[src/rtl/if_id_register.sv]
// IF/ID pipeline register with stall, flush and debug freeze controls.
// Optional stall/flush performance counters are built when IF_ID_PERF_CNT_EN is defined.
module if_id_register #(
    parameter int unsigned NB_PC    = 32,
    parameter int unsigned NB_INSTR = 32,
    parameter int unsigned NB_REG   = 5,
    parameter int unsigned NB_CNT   = 16
) (
    input  logic                         clk,
    input  logic                         rst,
    input  logic [NB_PC+NB_INSTR-1:0]    i_IF,
    input  logic                         i_IF_ID_write,
    input  logic                         i_flush,
    input  logic                         i_enable,
    output logic [NB_PC+NB_INSTR-1:0]    o_IF_ID,
    output logic [NB_REG-1:0]            o_rs,
    output logic [NB_REG-1:0]            o_rt,
`ifdef IF_ID_PERF_CNT_EN
    output logic [NB_CNT-1:0]            o_stall_cnt,
    output logic [NB_CNT-1:0]            o_flush_cnt,
`endif
    output logic                         o_valid
);

    localparam int unsigned NB_BUS = NB_PC + NB_INSTR;

    logic [NB_BUS-1:0] bus_q, bus_d;
    logic [NB_REG-1:0] rs_q, rs_d;
    logic [NB_REG-1:0] rt_q, rt_d;
    logic              valid_q, valid_d;

    logic do_flush;
    logic do_load;
    logic do_stall;

    // Freeze dominates everything, then flush, then the hazard unit's hold.
    assign do_flush = i_enable & i_flush;
    assign do_load  = i_enable & ~i_flush & i_IF_ID_write;
    assign do_stall = i_enable & ~i_flush & ~i_IF_ID_write;

    always_comb begin
        bus_d   = bus_q;
        rs_d    = rs_q;
        rt_d    = rt_q;
        valid_d = valid_q;
        if (do_flush) begin
            bus_d   = '0;
            rs_d    = '0;
            rt_d    = '0;
            valid_d = 1'b0;
        end else if (do_load) begin
            bus_d   = i_IF;
            rs_d    = i_IF[25:21];
            rt_d    = i_IF[20:16];
            valid_d = 1'b1;
        end
    end

    always_ff @(posedge clk or posedge rst) begin
        if (rst) begin
            bus_q   <= '0;
            rs_q    <= '0;
            rt_q    <= '0;
            valid_q <= 1'b0;
        end else begin
            bus_q   <= bus_d;
            rs_q    <= rs_d;
            rt_q    <= rt_d;
            valid_q <= valid_d;
        end
    end

    assign o_IF_ID = bus_q;
    assign o_rs    = rs_q;
    assign o_rt    = rt_q;
    assign o_valid = valid_q;

`ifdef IF_ID_PERF_CNT_EN
    logic [NB_CNT-1:0] stall_cnt_q, stall_cnt_d;
    logic [NB_CNT-1:0] flush_cnt_q, flush_cnt_d;

    // Saturating counters: stop at all-ones rather than wrapping.
    always_comb begin
        stall_cnt_d = stall_cnt_q;
        flush_cnt_d = flush_cnt_q;
        if (do_stall && (stall_cnt_q != '1)) begin
            stall_cnt_d = stall_cnt_q + NB_CNT'(1);
        end
        if (do_flush && (flush_cnt_q != '1)) begin
            flush_cnt_d = flush_cnt_q + NB_CNT'(1);
        end
    end

    always_ff @(posedge clk or posedge rst) begin
        if (rst) begin
            stall_cnt_q <= '0;
            flush_cnt_q <= '0;
        end else begin
            stall_cnt_q <= stall_cnt_d;
            flush_cnt_q <= flush_cnt_d;
        end
    end

    assign o_stall_cnt = stall_cnt_q;
    assign o_flush_cnt = flush_cnt_q;
`else
    logic unused_stall;
    assign unused_stall = do_stall;
`endif

endmodule

[config.mk]
export PLATFORM = asap7
export DESIGN_NAME = if_id_register
export DESIGN_NICKNAME = d
export VERILOG_FILES = /design/src/rtl/if_id_register.sv
export SDC_FILE = /design/constraint.sdc
export NUM_CORES = 1
export LEC_CHECK = 0
export BUFFER_PORTS_ARGS = -buffer_cell BUFx2_ASAP7_75t_R
export CAP_MARGIN = 20
export CORE_UTILIZATION = 44
export CORNER = BC
export DETAILED_ROUTE_END_ITERATION = 12
export GPL_ROUTABILITY_DRIVEN = 1
export GPL_TIMING_DRIVEN = 0
export PLACE_DENSITY = 0.76
export RECOVER_POWER = 100
export SYNTH_ARGS = -nofsm -noshare
export SYNTH_HDL_FRONTEND = slang
export SYNTH_SLANG_ARGS = --single-unit
[constraint.sdc]
# times in ps, capacitances in fF
create_clock -name clk -period 135 [get_ports clk]
set_clock_uncertainty 10 [all_clocks]
set_input_delay 20.25 -clock clk [delete_from_list [all_inputs] [get_ports clk]]
set_output_delay 20.25 -clock clk [all_outputs]
set_load 2 [all_outputs]
==> results of run 1 <==
-- tightest hold or removal path: cells and delay by family --
kind / cells / cell delay, ps
AO/OA/AOI/OAI: 1 / 14
buffers and inverters: 3 / 36
-- registers in the layout (all words and copies together) (netlist names) --
register  count
o_IF_ID      60
o_valid       1
o_rs          4
-- routing by layer --
metal / up-vias / wire [um] / global-route usage
M7: - / 0 / 0
M6: 0 / 0 / 0
M5: 0 / 76 / 0.0454
M4: 88 / 177 / 0.0427
M3: 446 / 776 / 0.210
M2: 2274 / 428 / 0.200
M1: 1593 / - / -
-- worst max path at each step --
stage | from | depth (start not counted) | slack (ps) | end
2_1_floorplan | i_flush | 4 | 20 | o_IF_ID[16]
3_3_place_gp | i_IF_ID_write | 5 | -6 | o_IF_ID[39]
3_5_place_dp | i_IF_ID_write | 5 | -7 | o_IF_ID[2]
4_1_cts | o_IF_ID[20] | 3 | -21 | o_rt[4]
5_1_grt | o_IF_ID[18] | 3 | -28 | o_rt[2]
6_report | o_rs[0] | 3 | -24 | o_rs[0]
-- per-stage QoR --
| step | TNS (ps) | power, mW | setup slack [ps] | utilization | area [um^2] |
|---|---|---|---|---|---|
| after floorplan | 0 | 0.797 | 19.5 | - | 42.7 |
| after global placement | -295 | 0.934 | -5.61 | 0.636 | 55.2 |
| after detailed placement | -361 | 0.939 | -6.99 | 0.636 | 55.2 |
| after CTS | -741 | 1.60 | -21.4 | 0.799 | 69.3 |
| after global routing | -1367 | 1.77 | -28.0 | 0.893 | 77.5 |
| final | -962 | 1.72 | -23.8 | 0.893 | 77.5 |
-- kinds of logic after synthesis --
group           after synthesis  synth area share
other cells                   1           0.00110
flops                        65             0.617
buf+inv                      90             0.128
simple gates                  4            0.0153
compound gates               67             0.239
-- power groups by stage --
stage          Combinational (mW)  Sequential [mW]  Clock, mW
3_5_place_dp                0.353            0.586          0
2_1_floorplan               0.214            0.583          0
6_report                    0.629            0.575      0.520
5_1_grt                     0.650            0.577      0.540
3_3_place_gp                0.350            0.584          0
4_1_cts                     0.515            0.571      0.518
-- area by class of cell --
| cell class | instances | area, um^2 | share of cell area |
|---|---|---|---|
| well taps | 68 | 1.98 | 0.0256 |
| multi-input cells | 71 | 9.91 | 0.128 |
| clock inverters | 1 | 0.0729 | 0.000941 |
| inverters | 68 | 3.13 | 0.0405 |
| plain buffers | 22 | 2.25 | 0.0290 |
| flip-flops and latches | 65 | 24.6 | 0.318 |
| tie cells | 65 | 2.84 | 0.0367 |
| repair buffers | 392 | 31.1 | 0.402 |
| clock buffers | 14 | 1.55 | 0.0199 |
-- layout by cell type (no fill, tap or decap), drive strengths merged, types with 2 or more instances in the layout --
cell	synthesis	layout
AND3	2	2
AO21	2	2
AO22	63	63
BUF	22	428
DFFASRHQN	65	65
INV	68	69
TIEHI	1	65
-- timing repair --
item / 4_1_cts / 5_1_grt
gates resized for setup: 99 / 6
pin swaps: 0 / 0
setup buffers: 29 / 31
hold buffers: 111 / 78
endpoints found under the setup margin: 75 / 75
endpoints found under the hold margin: 65 / 28
gates cloned: 0 / 0
==> metrics.txt, run 1 <==
# TYPE chip_impl_metric gauge
chip_impl_metric{name="number_of_buffers_inserted_by_port_buffering",unit=""} 143
chip_impl_metric{name="vdd_drop_max",unit="mV"} 7.73
chip_impl_info{name="timing.critical_path.cells",value="INVx2 > BUFx3 > BUFx6f"} 1
chip_impl_metric{name="fp.dieW",unit="um"} 11.5
chip_impl_metric{name="timing.final.crit_period",unit="ps"} 159
chip_impl_info{name="hp-class",value="input pin to register"} 1
chip_impl_metric{name="detail_route.wl_per_cell",unit="um"} 1.90
chip_impl_info{name="critical-path-slowest-cell",value="DFFASRHQNx1_ASAP7_75t_R"} 1
chip_impl_metric{name="dpl.cell_count",unit=""} 502
chip_impl_info{name="critical_path_class",value="register to output pin"} 1
chip_impl_info{name="regToRegStartpoint",value="o_IF_ID[62]"} 1
chip_impl_metric{name="crit_path_max_fanout",unit=""} 3
chip_impl_info{name="endpoint_kind",value="output pin"} 1
chip_impl_metric{name="max-cap-violations",unit=""} 0
chip_impl_metric{name="clkSlewWorstSetupHoldPaths",unit="ps"} 22
chip_impl_metric{name="synthesis.instances",unit=""} 227
chip_impl_metric{name="clk_latency",unit="ps"} 44
chip_impl_metric{name="setup_viol",unit=""} 108
chip_impl_metric{name="finalMaxSlewViolations",unit=""} 0
chip_impl_metric{name="remaining_drc_errors",unit=""} 0
chip_impl_metric{name="fin_hold_viols",unit=""} 0
chip_impl_metric{name="leak_pwr",unit="nW"} 40.7
chip_impl_metric{name="first_iter_violations",unit=""} 58
chip_impl_metric{name="globalplace.congestion",unit=""} 0.533
chip_impl_info{name="setup_crit_start_kind",value="register"} 1
chip_impl_metric{name="cts_inserted_buffers",unit=""} 9
chip_impl_metric{name="power.sequential.fraction",unit=""} 0.333
chip_impl_info{name="whs_endpoint",value="o_IF_ID[34]"} 1
chip_impl_metric{name="antenna_cells_inserted",unit=""} 0
chip_impl_metric{name="hold_ws",unit="ps"} 2.29
chip_impl_metric{name="total_switching_power",unit="uW"} 529
chip_impl_metric{name="drive_above_1_share",unit=""} 0.709
chip_impl_metric{name="syn2layout_area_growth",unit="%"} 94.0
chip_impl_info{name="tritoncts",value="built"} 1
chip_impl_metric{name="start_util",unit=""} 0.460
chip_impl_metric{name="timing.final.ws_setup",unit="ps"} -23.8
chip_impl_metric{name="synth_top_area_share",unit=""} 0.617
chip_impl_info{name="top_delay_family_on_crit_path",value="flip-flops"} 1
chip_impl_info{name="synth_flop_cell",value="DFFASRHQNx1_ASAP7_75t_R"} 1
chip_impl_metric{name="worstHoldPathCells",unit=""} 4
chip_impl_metric{name="period_share",unit=""} 1.18
chip_impl_info{name="rr_endpoint",value="o_IF_ID[62]"} 1
chip_impl_info{name="rsz_0062_raised_after_global_routing",value="yes"} 1
chip_impl_metric{name="tot_gr_track_use",unit=""} 0.101
chip_impl_metric{name="antenna_violating_nets_post_route",unit=""} 0
chip_impl_metric{name="timing.critical_path.buf_inv",unit=""} 3
chip_impl_metric{name="vias",unit=""} 4401
chip_impl_metric{name="timing.max_slew.rel_slack",unit=""} 0.324
chip_impl_metric{name="cts.path.max_buffers",unit=""} 2
chip_impl_info{name="yosysTopAreaCell",value="DFFASRHQNx1_ASAP7_75t_R"} 1
chip_impl_info{name="startpoint_of_the_tightest_hold_check_path",value="i_IF[34]"} 1
chip_impl_metric{name="ff2ff_setup_slack",unit="ps"} 4
chip_impl_metric{name="post_synth_instance_area",unit="um^2"} 39.9
chip_impl_metric{name="dieArea",unit="um^2"} 133
chip_impl_metric{name="slowest_delay",unit="ps"} 46
chip_impl_metric{name="synth_sequential_area_ratio",unit=""} 0.617
chip_impl_metric{name="power_density",unit="mW/mm^2"} 22200
chip_impl_metric{name="grt_start_max_net_pins",unit=""} 66
chip_impl_metric{name="nNetsFinal",unit=""} 763
chip_impl_metric{name="io-pin-count",unit=""} 144
chip_impl_metric{name="detail_route.wirelength",unit="um"} 1460
chip_impl_metric{name="design.core.area",unit="um^2"} 86.8
chip_impl_info{name="cts-root-buf",value="BUFx2_ASAP7_75t_R"} 1
chip_impl_metric{name="cts-htree-levels",unit=""} 3
chip_impl_metric{name="power.clock.fraction",unit=""} 0.302
chip_impl_metric{name="tightestPinTransition",unit="ps"} 216
chip_impl_metric{name="seq_cells_post_synth",unit=""} 65
chip_impl_metric{name="fin_cells",unit=""} 766
chip_impl_metric{name="r2r.worst_path.cells",unit=""} 5
chip_impl_metric{name="required_time_at_the_endpoint_of_the_critical_path",unit="ps"} 105
chip_impl_metric{name="first_pass_grt_wire_length",unit="um"} 1750
chip_impl_metric{name="dpl.hpwl",unit="um"} 672
chip_impl_metric{name="power_frac_comb",unit=""} 0.365
chip_impl_info{name="post-synth-top-count-cell",value="INVx1_ASAP7_75t_R"} 1
chip_impl_info{name="run_status",value="finished, violations left"} 1
chip_impl_metric{name="sw_frac_of_total",unit=""} 0.307
chip_impl_metric{name="first_pass_iters",unit=""} 3
chip_impl_metric{name="max_freq",unit="GHz"} 6.30
chip_impl_metric{name="grt.overflow.total",unit=""} 0
chip_impl_info{name="failed_checks",value="negative setup slack"} 1
chip_impl_metric{name="number_of_global_route_vias_before_repair",unit=""} 3788
chip_impl_info{name="post_synth_most_frequent_cells",value="68 x INVx1_ASAP7_75t_R, 65 x DFFASRHQNx1_ASAP7_75t_R, 60 x AO22x2_ASAP7_75t_R"} 1
chip_impl_metric{name="clock_sink_count",unit=""} 65
chip_impl_metric{name="power.internal",unit="mW"} 1.19
chip_impl_metric{name="count_of_yosys_warnings_during_synthesis",unit=""} 1
chip_impl_metric{name="worst-endpoint-arrival",unit="ps"} 129
chip_impl_metric{name="num_rows",unit=""} 34
chip_impl_metric{name="chipHeight",unit="um"} 11.5
chip_impl_metric{name="async_reset_ff_frac",unit=""} 1.00
chip_impl_metric{name="post_synth_num_cell_types",unit=""} 15
chip_impl_info{name="cells_taking_the_most_area_after_synthesis",value="DFFASRHQNx1_ASAP7_75t_R 62%, AO22x2_ASAP7_75t_R 22%, INVx1_ASAP7_75t_R 7.4%"} 1
chip_impl_metric{name="syn_avg_cell_area",unit="um^2"} 0.176
chip_impl_metric{name="fillers",unit=""} 269
chip_impl_metric{name="via_per_inst",unit=""} 5.75
No activity file was read; power rests on OpenSTA's default activity.
==> run 2: changes to the inputs <==
--- a/config.mk
+++ b/config.mk
@@ -7,6 +7,7 @@
 export LEC_CHECK = 0
 export BUFFER_PORTS_ARGS = -buffer_cell BUFx2_ASAP7_75t_R
 export CAP_MARGIN = 20
+export CORE_MARGIN = 1.5
 export CORE_UTILIZATION = 44
 export CORNER = BC
 export DETAILED_ROUTE_END_ITERATION = 12
==> metrics.txt, run 2 (synthesis results as in run 1) <==
# TYPE chip_impl_metric gauge
chip_impl_info{name="endpoint_kind",value="output pin"} 1
chip_impl_metric{name="final_cell_area",unit="um^2"} 77.1
chip_impl_metric{name="dpl-instance-area",unit="um^2"} 55.2
chip_impl_metric{name="power_density",unit="mW/mm^2"} 22100
chip_impl_metric{name="nNetsFinal",unit=""} 759
chip_impl_metric{name="hold_ws",unit="ps"} 2.15
chip_impl_metric{name="syn2layout_area_growth",unit="%"} 93.0
chip_impl_info{name="failed_checks",value="negative setup slack"} 1
chip_impl_metric{name="clk_latency",unit="ps"} 46
chip_impl_metric{name="remaining_drc_errors",unit=""} 0
chip_impl_metric{name="first_iter_violations",unit=""} 104
chip_impl_metric{name="cts-htree-levels",unit=""} 3
chip_impl_metric{name="ff2ff_setup_slack",unit="ps"} 6
chip_impl_metric{name="start_util",unit=""} 0.458
chip_impl_metric{name="globalplace.congestion",unit=""} 0.530
chip_impl_metric{name="drive_above_1_share",unit=""} 0.714
chip_impl_info{name="critical_path_class",value="register to output pin"} 1
chip_impl_metric{name="largest_register_ff_count",unit=""} 60
chip_impl_metric{name="antenna_violating_nets_post_route",unit=""} 0
chip_impl_metric{name="io-pin-count",unit=""} 144
chip_impl_metric{name="clkSlewWorstSetupHoldPaths",unit="ps"} 24
chip_impl_metric{name="antenna_cells_inserted",unit=""} 0
chip_impl_metric{name="detail_route.wl_per_cell",unit="um"} 1.99
chip_impl_info{name="hp-class",value="input pin to register"} 1
chip_impl_metric{name="max_freq",unit="GHz"} 6.24
chip_impl_metric{name="required_time_at_the_endpoint_of_the_critical_path",unit="ps"} 105
chip_impl_metric{name="first_pass_iters",unit=""} 2
chip_impl_metric{name="fp.dieW",unit="um"} 12.5
chip_impl_metric{name="final_core_util",unit=""} 0.883
chip_impl_metric{name="num_rows",unit=""} 34
chip_impl_metric{name="first_pass_grt_wire_length",unit="um"} 1830
chip_impl_metric{name="cts_inserted_buffers",unit=""} 9
chip_impl_metric{name="dpl.hpwl",unit="um"} 758
chip_impl_metric{name="worst-endpoint-arrival",unit="ps"} 130
chip_impl_info{name="most-common-layout-cells",value="279 x BUFx2_ASAP7_75t_R, 127 x BUFx3_ASAP7_75t_R, 65 x DFFASRHQNx1_ASAP7_75t_R, 65 x TIEHIx1_ASAP7_75t_R, 59 x INVx1_ASAP7_75t_R"} 1
chip_impl_info{name="cts-root-buf",value="BUFx2_ASAP7_75t_R"} 1
chip_impl_metric{name="slowest_delay",unit="ps"} 46
chip_impl_metric{name="finalMaxSlewViolations",unit=""} 0
chip_impl_metric{name="setup_viol",unit=""} 115
chip_impl_metric{name="power",unit="mW"} 1.71
chip_impl_metric{name="timing.final.ws_setup",unit="ps"} -25.1
chip_impl_metric{name="chipHeight",unit="um"} 12.5
chip_impl_metric{name="tightestPinTransition",unit="ps"} 211
chip_impl_metric{name="crit_path_max_fanout",unit=""} 3
chip_impl_info{name="run_status",value="finished, violations left"} 1
chip_impl_info{name="timing.critical_path.cells",value="INVx2 > BUFx3 > BUFx6f"} 1
chip_impl_info{name="final_common_cell",value="BUFx2_ASAP7_75t_R"} 1
chip_impl_metric{name="preCtsSetupSlack",unit="ps"} -7.41
chip_impl_metric{name="number_of_global_route_vias_before_repair",unit=""} 3750
chip_impl_info{name="critical-path-slowest-cell",value="DFFASRHQNx1_ASAP7_75t_R"} 1
chip_impl_metric{name="fin_hold_viols",unit=""} 0
chip_impl_info{name="regToRegStartpoint",value="o_IF_ID[49]"} 1
chip_impl_info{name="rsz_0062_raised_after_global_routing",value="yes"} 1
chip_impl_metric{name="leak_pwr",unit="nW"} 40.3
chip_impl_metric{name="r2r.worst_path.cells",unit=""} 5
chip_impl_metric{name="cts.path.max_buffers",unit=""} 2
chip_impl_metric{name="detail_route.wirelength",unit="um"} 1520
chip_impl_metric{name="design.core.area",unit="um^2"} 87.2
chip_impl_info{name="rr_endpoint",value="o_IF_ID[49]"} 1
chip_impl_metric{name="vdd_drop_max",unit="mV"} 8.47
chip_impl_info{name="tritoncts",value="built"} 1
chip_impl_metric{name="number_of_buffers_inserted_by_port_buffering",unit=""} 143
chip_impl_metric{name="timing.final.crit_period",unit="ps"} 160
chip_impl_metric{name="via_per_inst",unit=""} 5.70
chip_impl_metric{name="fillers",unit=""} 297
chip_impl_metric{name="vias",unit=""} 4351
chip_impl_metric{name="period_share",unit=""} 1.19
chip_impl_metric{name="timing.max_slew.rel_slack",unit=""} 0.342
chip_impl_info{name="whs_endpoint",value="o_IF_ID[17]"} 1
chip_impl_metric{name="grt_start_max_net_pins",unit=""} 66
chip_impl_info{name="startpoint_of_the_tightest_hold_check_path",value="i_IF[17]"} 1
chip_impl_metric{name="dieArea",unit="um^2"} 157
chip_impl_metric{name="max-cap-violations",unit=""} 0
chip_impl_info{name="setup_crit_start_kind",value="register"} 1
chip_impl_metric{name="clock_sink_count",unit=""} 65
chip_impl_metric{name="tot_gr_track_use",unit=""} 0.0948
chip_impl_metric{name="worstHoldPathCells",unit=""} 4
chip_impl_metric{name="grt.overflow.total",unit=""} 0
run 2: report_power, final:
group	leakage, nW	switching, mW	total, mW	internal, mW
registers	6.90	0.0219	0.574	0.552
clock network	1.18	0.256	0.509	0.252
logic	32.2	0.253	0.624	0.370
run 2: stage by stage:
step                      cells  TNS [ps]
after floorplan             291         0
after global placement      502      -301
after detailed placement    502      -404
after CTS                   657      -790
after global routing        763     -1437
final                       763     -1038
run 2: worst max-delay path by stage:
| stage | from | end | slack, ps | cells after the start |
|---|---|---|---|---|
| 4_1_cts | o_IF_ID[16] | o_rt[0] | -23 | 3 |
| 2_1_floorplan | i_flush | o_IF_ID[16] | 20 | 4 |
| 3_3_place_gp | i_IF_ID_write | o_IF_ID[57] | -6 | 5 |
| 5_1_grt | o_rs[2] | o_rs[2] | -31 | 3 |
| 6_report | o_rs[0] | o_rs[0] | -25 | 3 |
| 3_5_place_dp | i_IF_ID_write | o_IF_ID[27] | -7 | 5 |
run 2: final cells by class:
class / count / area, um^2 / share of cell area
Tap cell: 68 / 1.98 / 0.0257
Inverter: 68 / 3.11 / 0.0403
Buffer: 22 / 2.26 / 0.0293
Clock buffer: 15 / 1.52 / 0.0197
Tie cell: 65 / 2.84 / 0.0369
Multi-Input combinational cell: 71 / 10.0 / 0.130
Timing Repair Buffer: 388 / 30.6 / 0.398
Sequential cell: 65 / 24.6 / 0.320
Clock inverter: 1 / 0.0729 / 0.000946
run 2: repair_timing:
action	4_1_cts	5_1_grt
hold buffers	110	86
endpoints found under the setup margin	75	76
hold endpoints to repair	65	29
pin swaps	0	1
setup buffers	29	21
resized for setup	96	7
run 2: critical path: cells and delay by family (launching register included):
| kind | cells | cell delay [ps] |
|---|---|---|
| flip-flops | 1 | 46 |
| buffers and inverters | 3 | 37 |
run 2: layer usage:
layer / wire length (um) / global-route usage / up-vias
M6: 0 / 0 / 0
M1: - / - / 1586
M7: 0 / 0 / -
M2: 451 / 0.169 / 2281
M3: 773 / 0.200 / 385
M4: 178 / 0.0422 / 97
M5: 113 / 0.0539 / 2
==> run 3: changes to the inputs <==
--- a/config.mk
+++ b/config.mk
@@ -5,10 +5,11 @@
 export SDC_FILE = /design/constraint.sdc
 export NUM_CORES = 1
 export LEC_CHECK = 0
+export ABC_AREA = 1
 export BUFFER_PORTS_ARGS = -buffer_cell BUFx2_ASAP7_75t_R
 export CAP_MARGIN = 20
 export CORE_MARGIN = 1.5
-export CORE_UTILIZATION = 44
+export CORE_UTILIZATION = 45
 export CORNER = BC
 export DETAILED_ROUTE_END_ITERATION = 12
 export GPL_ROUTABILITY_DRIVEN = 1
==> metrics.txt, run 3 <==
# TYPE chip_impl_metric gauge
chip_impl_info{name="yosysTopAreaCell",value="DFFASRHQNx1_ASAP7_75t_R"} 1
chip_impl_metric{name="first_pass_iters",unit=""} 4
chip_impl_metric{name="dpl.cell_count",unit=""} 633
chip_impl_metric{name="timing.final.crit_period",unit="ps"} 162
chip_impl_metric{name="grt.overflow.total",unit=""} 0
chip_impl_metric{name="design.core.area",unit="um^2"} 101
chip_impl_metric{name="synth-xor-area-share",unit=""} 0
chip_impl_info{name="main_combinational_cell_family_by_area_after_synthesis",value="buffers and inverters"} 1
chip_impl_metric{name="fillers",unit=""} 373
chip_impl_metric{name="dpl.hpwl",unit="um"} 799
chip_impl_info{name="final_common_cell",value="BUFx2_ASAP7_75t_R"} 1
chip_impl_metric{name="fp.dieW",unit="um"} 13.1
chip_impl_metric{name="crit_path_max_fanout",unit=""} 3
chip_impl_info{name="synth_flop_cell",value="DFFASRHQNx1_ASAP7_75t_R"} 1
chip_impl_metric{name="syn2layout_area_growth",unit="%"} 90.1
chip_impl_info{name="post_synth_most_frequent_cells",value="130 x INVx1_ASAP7_75t_R, 65 x DFFASRHQNx1_ASAP7_75t_R, 65 x NAND2x1_ASAP7_75t_R, 65 x OAI21x1_ASAP7_75t_R, 10 x BUFx2_ASAP7_75t_R"} 1
chip_impl_info{name="post-synth-top-count-cell",value="INVx1_ASAP7_75t_R"} 1
chip_impl_metric{name="timing.final.ws_setup",unit="ps"} -27.2
chip_impl_metric{name="start_util",unit=""} 0.458
chip_impl_metric{name="chipHeight",unit="um"} 13.1
chip_impl_metric{name="hold_ws",unit="ps"} 2.13
chip_impl_metric{name="async_reset_ff_frac",unit=""} 1.00
chip_impl_metric{name="num_rows",unit=""} 37
chip_impl_info{name="run_status",value="finished, violations left"} 1
chip_impl_info{name="failed_checks",value="negative setup slack"} 1
chip_impl_metric{name="via_per_inst",unit=""} 5.51
chip_impl_metric{name="required_time_at_the_endpoint_of_the_critical_path",unit="ps"} 105
chip_impl_metric{name="max-cap-violations",unit=""} 0
chip_impl_metric{name="gr-usage-m3",unit=""} 0.216
chip_impl_metric{name="nNetsFinal",unit=""} 936
chip_impl_info{name="most-common-layout-cells",value="286 x BUFx2_ASAP7_75t_R, 175 x BUFx3_ASAP7_75t_R, 119 x INVx1_ASAP7_75t_R"} 1
chip_impl_metric{name="post_synth_num_cell_types",unit=""} 11
chip_impl_metric{name="first_pass_grt_wire_length",unit="um"} 2220
chip_impl_metric{name="antenna_cells_inserted",unit=""} 0
chip_impl_metric{name="clk_latency",unit="ps"} 45
chip_impl_info{name="critical_path_class",value="register to output pin"} 1
chip_impl_metric{name="detail_route.wirelength",unit="um"} 1760
chip_impl_metric{name="synth-compound-area-share",unit=""} 0.166
chip_impl_info{name="global_route.peak_usage_layer",value="M3"} 1
chip_impl_metric{name="timing.max_slew.rel_slack",unit=""} 0.263
chip_impl_metric{name="detail_route.wl_per_cell",unit="um"} 1.86
chip_impl_metric{name="synthesis.instances",unit=""} 352
chip_impl_metric{name="post_synth_instance_area",unit="um^2"} 46.2
chip_impl_metric{name="io-pin-count",unit=""} 144
chip_impl_metric{name="max_freq",unit="GHz"} 6.17
chip_impl_metric{name="seq_cells_post_synth",unit=""} 65
chip_impl_metric{name="number_of_global_route_vias_before_repair",unit=""} 4578
chip_impl_info{name="tritoncts",value="built"} 1
chip_impl_metric{name="worst-endpoint-arrival",unit="ps"} 132
chip_impl_metric{name="dieArea",unit="um^2"} 173
chip_impl_metric{name="leak_pwr",unit="nW"} 45.2
chip_impl_metric{name="count_of_yosys_warnings_during_synthesis",unit=""} 1
chip_impl_metric{name="synth_sequential_area_ratio",unit=""} 0.533
chip_impl_metric{name="vdd_drop_max",unit="mV"} 9.84
chip_impl_metric{name="grt_use_m2",unit=""} 0.177
chip_impl_metric{name="number_of_buffers_inserted_by_port_buffering",unit=""} 143
chip_impl_info{name="setup_crit_start_kind",value="register"} 1
chip_impl_metric{name="syn_avg_cell_area",unit="um^2"} 0.131
chip_impl_metric{name="vias",unit=""} 5210
chip_impl_metric{name="drive_above_1_share",unit=""} 0.564
chip_impl_metric{name="antenna_violating_nets_post_route",unit=""} 0
chip_impl_metric{name="post_synthesis_simple_gate_area_fraction",unit=""} 0.128
chip_impl_metric{name="fin_cells",unit=""} 946
chip_impl_metric{name="remaining_drc_errors",unit=""} 0
chip_impl_metric{name="cts-htree-levels",unit=""} 3
chip_impl_info{name="cts-root-buf",value="BUFx2_ASAP7_75t_R"} 1
chip_impl_metric{name="first_iter_violations",unit=""} 128
chip_impl_metric{name="power_density",unit="mW/mm^2"} 22800
chip_impl_metric{name="finalMaxSlewViolations",unit=""} 0
chip_impl_metric{name="cts_inserted_buffers",unit=""} 9
chip_impl_info{name="hp-class",value="input pin to register"} 1
chip_impl_metric{name="grt_start_max_net_pins",unit=""} 66
chip_impl_metric{name="largest_register_ff_count",unit=""} 60
chip_impl_info{name="endpoint_kind",value="output pin"} 1
chip_impl_metric{name="grt.m4_usage",unit=""} 0.0360
chip_impl_metric{name="post_synth_fa_ha_maj_area_fraction",unit=""} 0
chip_impl_metric{name="tightestPinTransition",unit="ps"} 236
chip_impl_info{name="rsz_0062_raised_after_global_routing",value="yes"} 1
chip_impl_metric{name="fin_hold_viols",unit=""} 0
chip_impl_metric{name="tot_gr_track_use",unit=""} 0.0993
chip_impl_metric{name="globalplace.congestion",unit=""} 0.533
chip_impl_metric{name="power",unit="mW"} 2.01
chip_impl_metric{name="clock_sink_count",unit=""} 65
chip_impl_metric{name="cts.path.max_buffers",unit=""} 2
chip_impl_metric{name="clkSlewWorstSetupHoldPaths",unit="ps"} 25
chip_impl_metric{name="setup_viol",unit=""} 78
chip_impl_metric{name="ff2ff_setup_slack",unit="ps"} 8
chip_impl_metric{name="period_share",unit=""} 1.20
chip_impl_metric{name="synth_top_area_share",unit=""} 0.533
chip_impl_info{name="cells_taking_the_most_area_after_synthesis",value="DFFASRHQNx1_ASAP7_75t_R 53%, OAI21x1_ASAP7_75t_R 16%, INVx1_ASAP7_75t_R 12%"} 1
[run 3: changes by cell type in the layout (fill, tap and decap cells not counted), moves of 2 or more]
cell | previous run | this run
AND3x1_ASAP7_75t_R | 2 | 0
AO21x1_ASAP7_75t_R | 2 | 0
AO22x1_ASAP7_75t_R | 5 | 0
AO22x2_ASAP7_75t_R | 58 | 0
BUFx2_ASAP7_75t_R | 279 | 286
BUFx3_ASAP7_75t_R | 127 | 175
BUFx6f_ASAP7_75t_R | 16 | 13
BUFx8_ASAP7_75t_R | 1 | 3
INVx1_ASAP7_75t_R | 59 | 119
INVx2_ASAP7_75t_R | 9 | 11
NAND2x1_ASAP7_75t_R | 0 | 66
OAI21x1_ASAP7_75t_R | 0 | 65
[run 3: path summary, 6_finish.rpt]
| kind | from | to | cells after the start |
|---|---|---|---|
| worst max-delay path | o_IF_ID[17] | o_rt[1] | 3 |
| worst min-delay path | i_IF_ID_write | o_IF_ID[44] | 5 |
| worst max register to register | o_IF_ID[46] | o_IF_ID[46] | 6 |
| worst min register to register | o_IF_ID[8] | o_IF_ID[8] | 4 |
| max in group asynchronous | rst | o_IF_ID[55] | 2 |
| min in group asynchronous | rst | o_IF_ID[18] | 2 |
[run 3: metrics by stage]
stage,area [um^2],TNS [ps],setup slack [ps],utilization
after floorplan,49.1,0,22.7,-
final,87.9,-941,-27.2,0.872
after global routing,87.9,-1394,-33.2,0.872
after CTS,80.7,-878,-23.6,0.800
after global placement,61.6,-41.7,-1.64,0.611
after detailed placement,61.6,-77.5,-2.80,0.611
[run 3: layer usage]
layer,wire [um],share of wire
M7,0,0
M6,0,0
M5,137,0.078
M4,172,0.098
M3,955,0.54
M2,493,0.28
[run 3: worst max-delay path, cell delays in order (launching register included)]
cell and delay (ps):
DFFASRHQNx1_ASAP7_75t_R 47, INVx2_ASAP7_75t_R 12, BUFx3_ASAP7_75t_R 15, BUFx6f_ASAP7_75t_R 12
[run 3: cell type report]
cell class                 instances  area, um^2  share of cell area
buffer                            23        1.98              0.0226
clock buffer                      15        1.56              0.0177
clock inverter                     1      0.0729            0.000829
inverter                         130        5.85              0.0665
multi-input combinational        133        13.5               0.154
sequential                        65        24.6               0.280
tap                               74        2.16              0.0245
tie                               65        2.84              0.0323
timing repair buffer             440        35.3               0.401
[run 3: logic make-up after synthesis]
family,count (synthesis)
flops,65
simple gates,67
other cells,1
buf+inv,153
compound gates,66
[run 3: repair_timing]
item | in CTS | in global routing
pin swaps | 0 | 0
setup endpoints to repair | 75 | 75
gates resized for setup | 103 | 4
endpoints found under the hold margin | 65 | 18
setup buffers | 58 | 40
hold buffers | 143 | 56
[run 3: where the power goes]
group          total [mW]  leakage, nW  switching [mW]  internal [mW]
registers           0.629         7.08          0.0274          0.602
logic               0.855         36.9           0.387          0.468
clock network       0.522         1.21           0.262          0.260
total                2.01         45.2           0.677           1.33
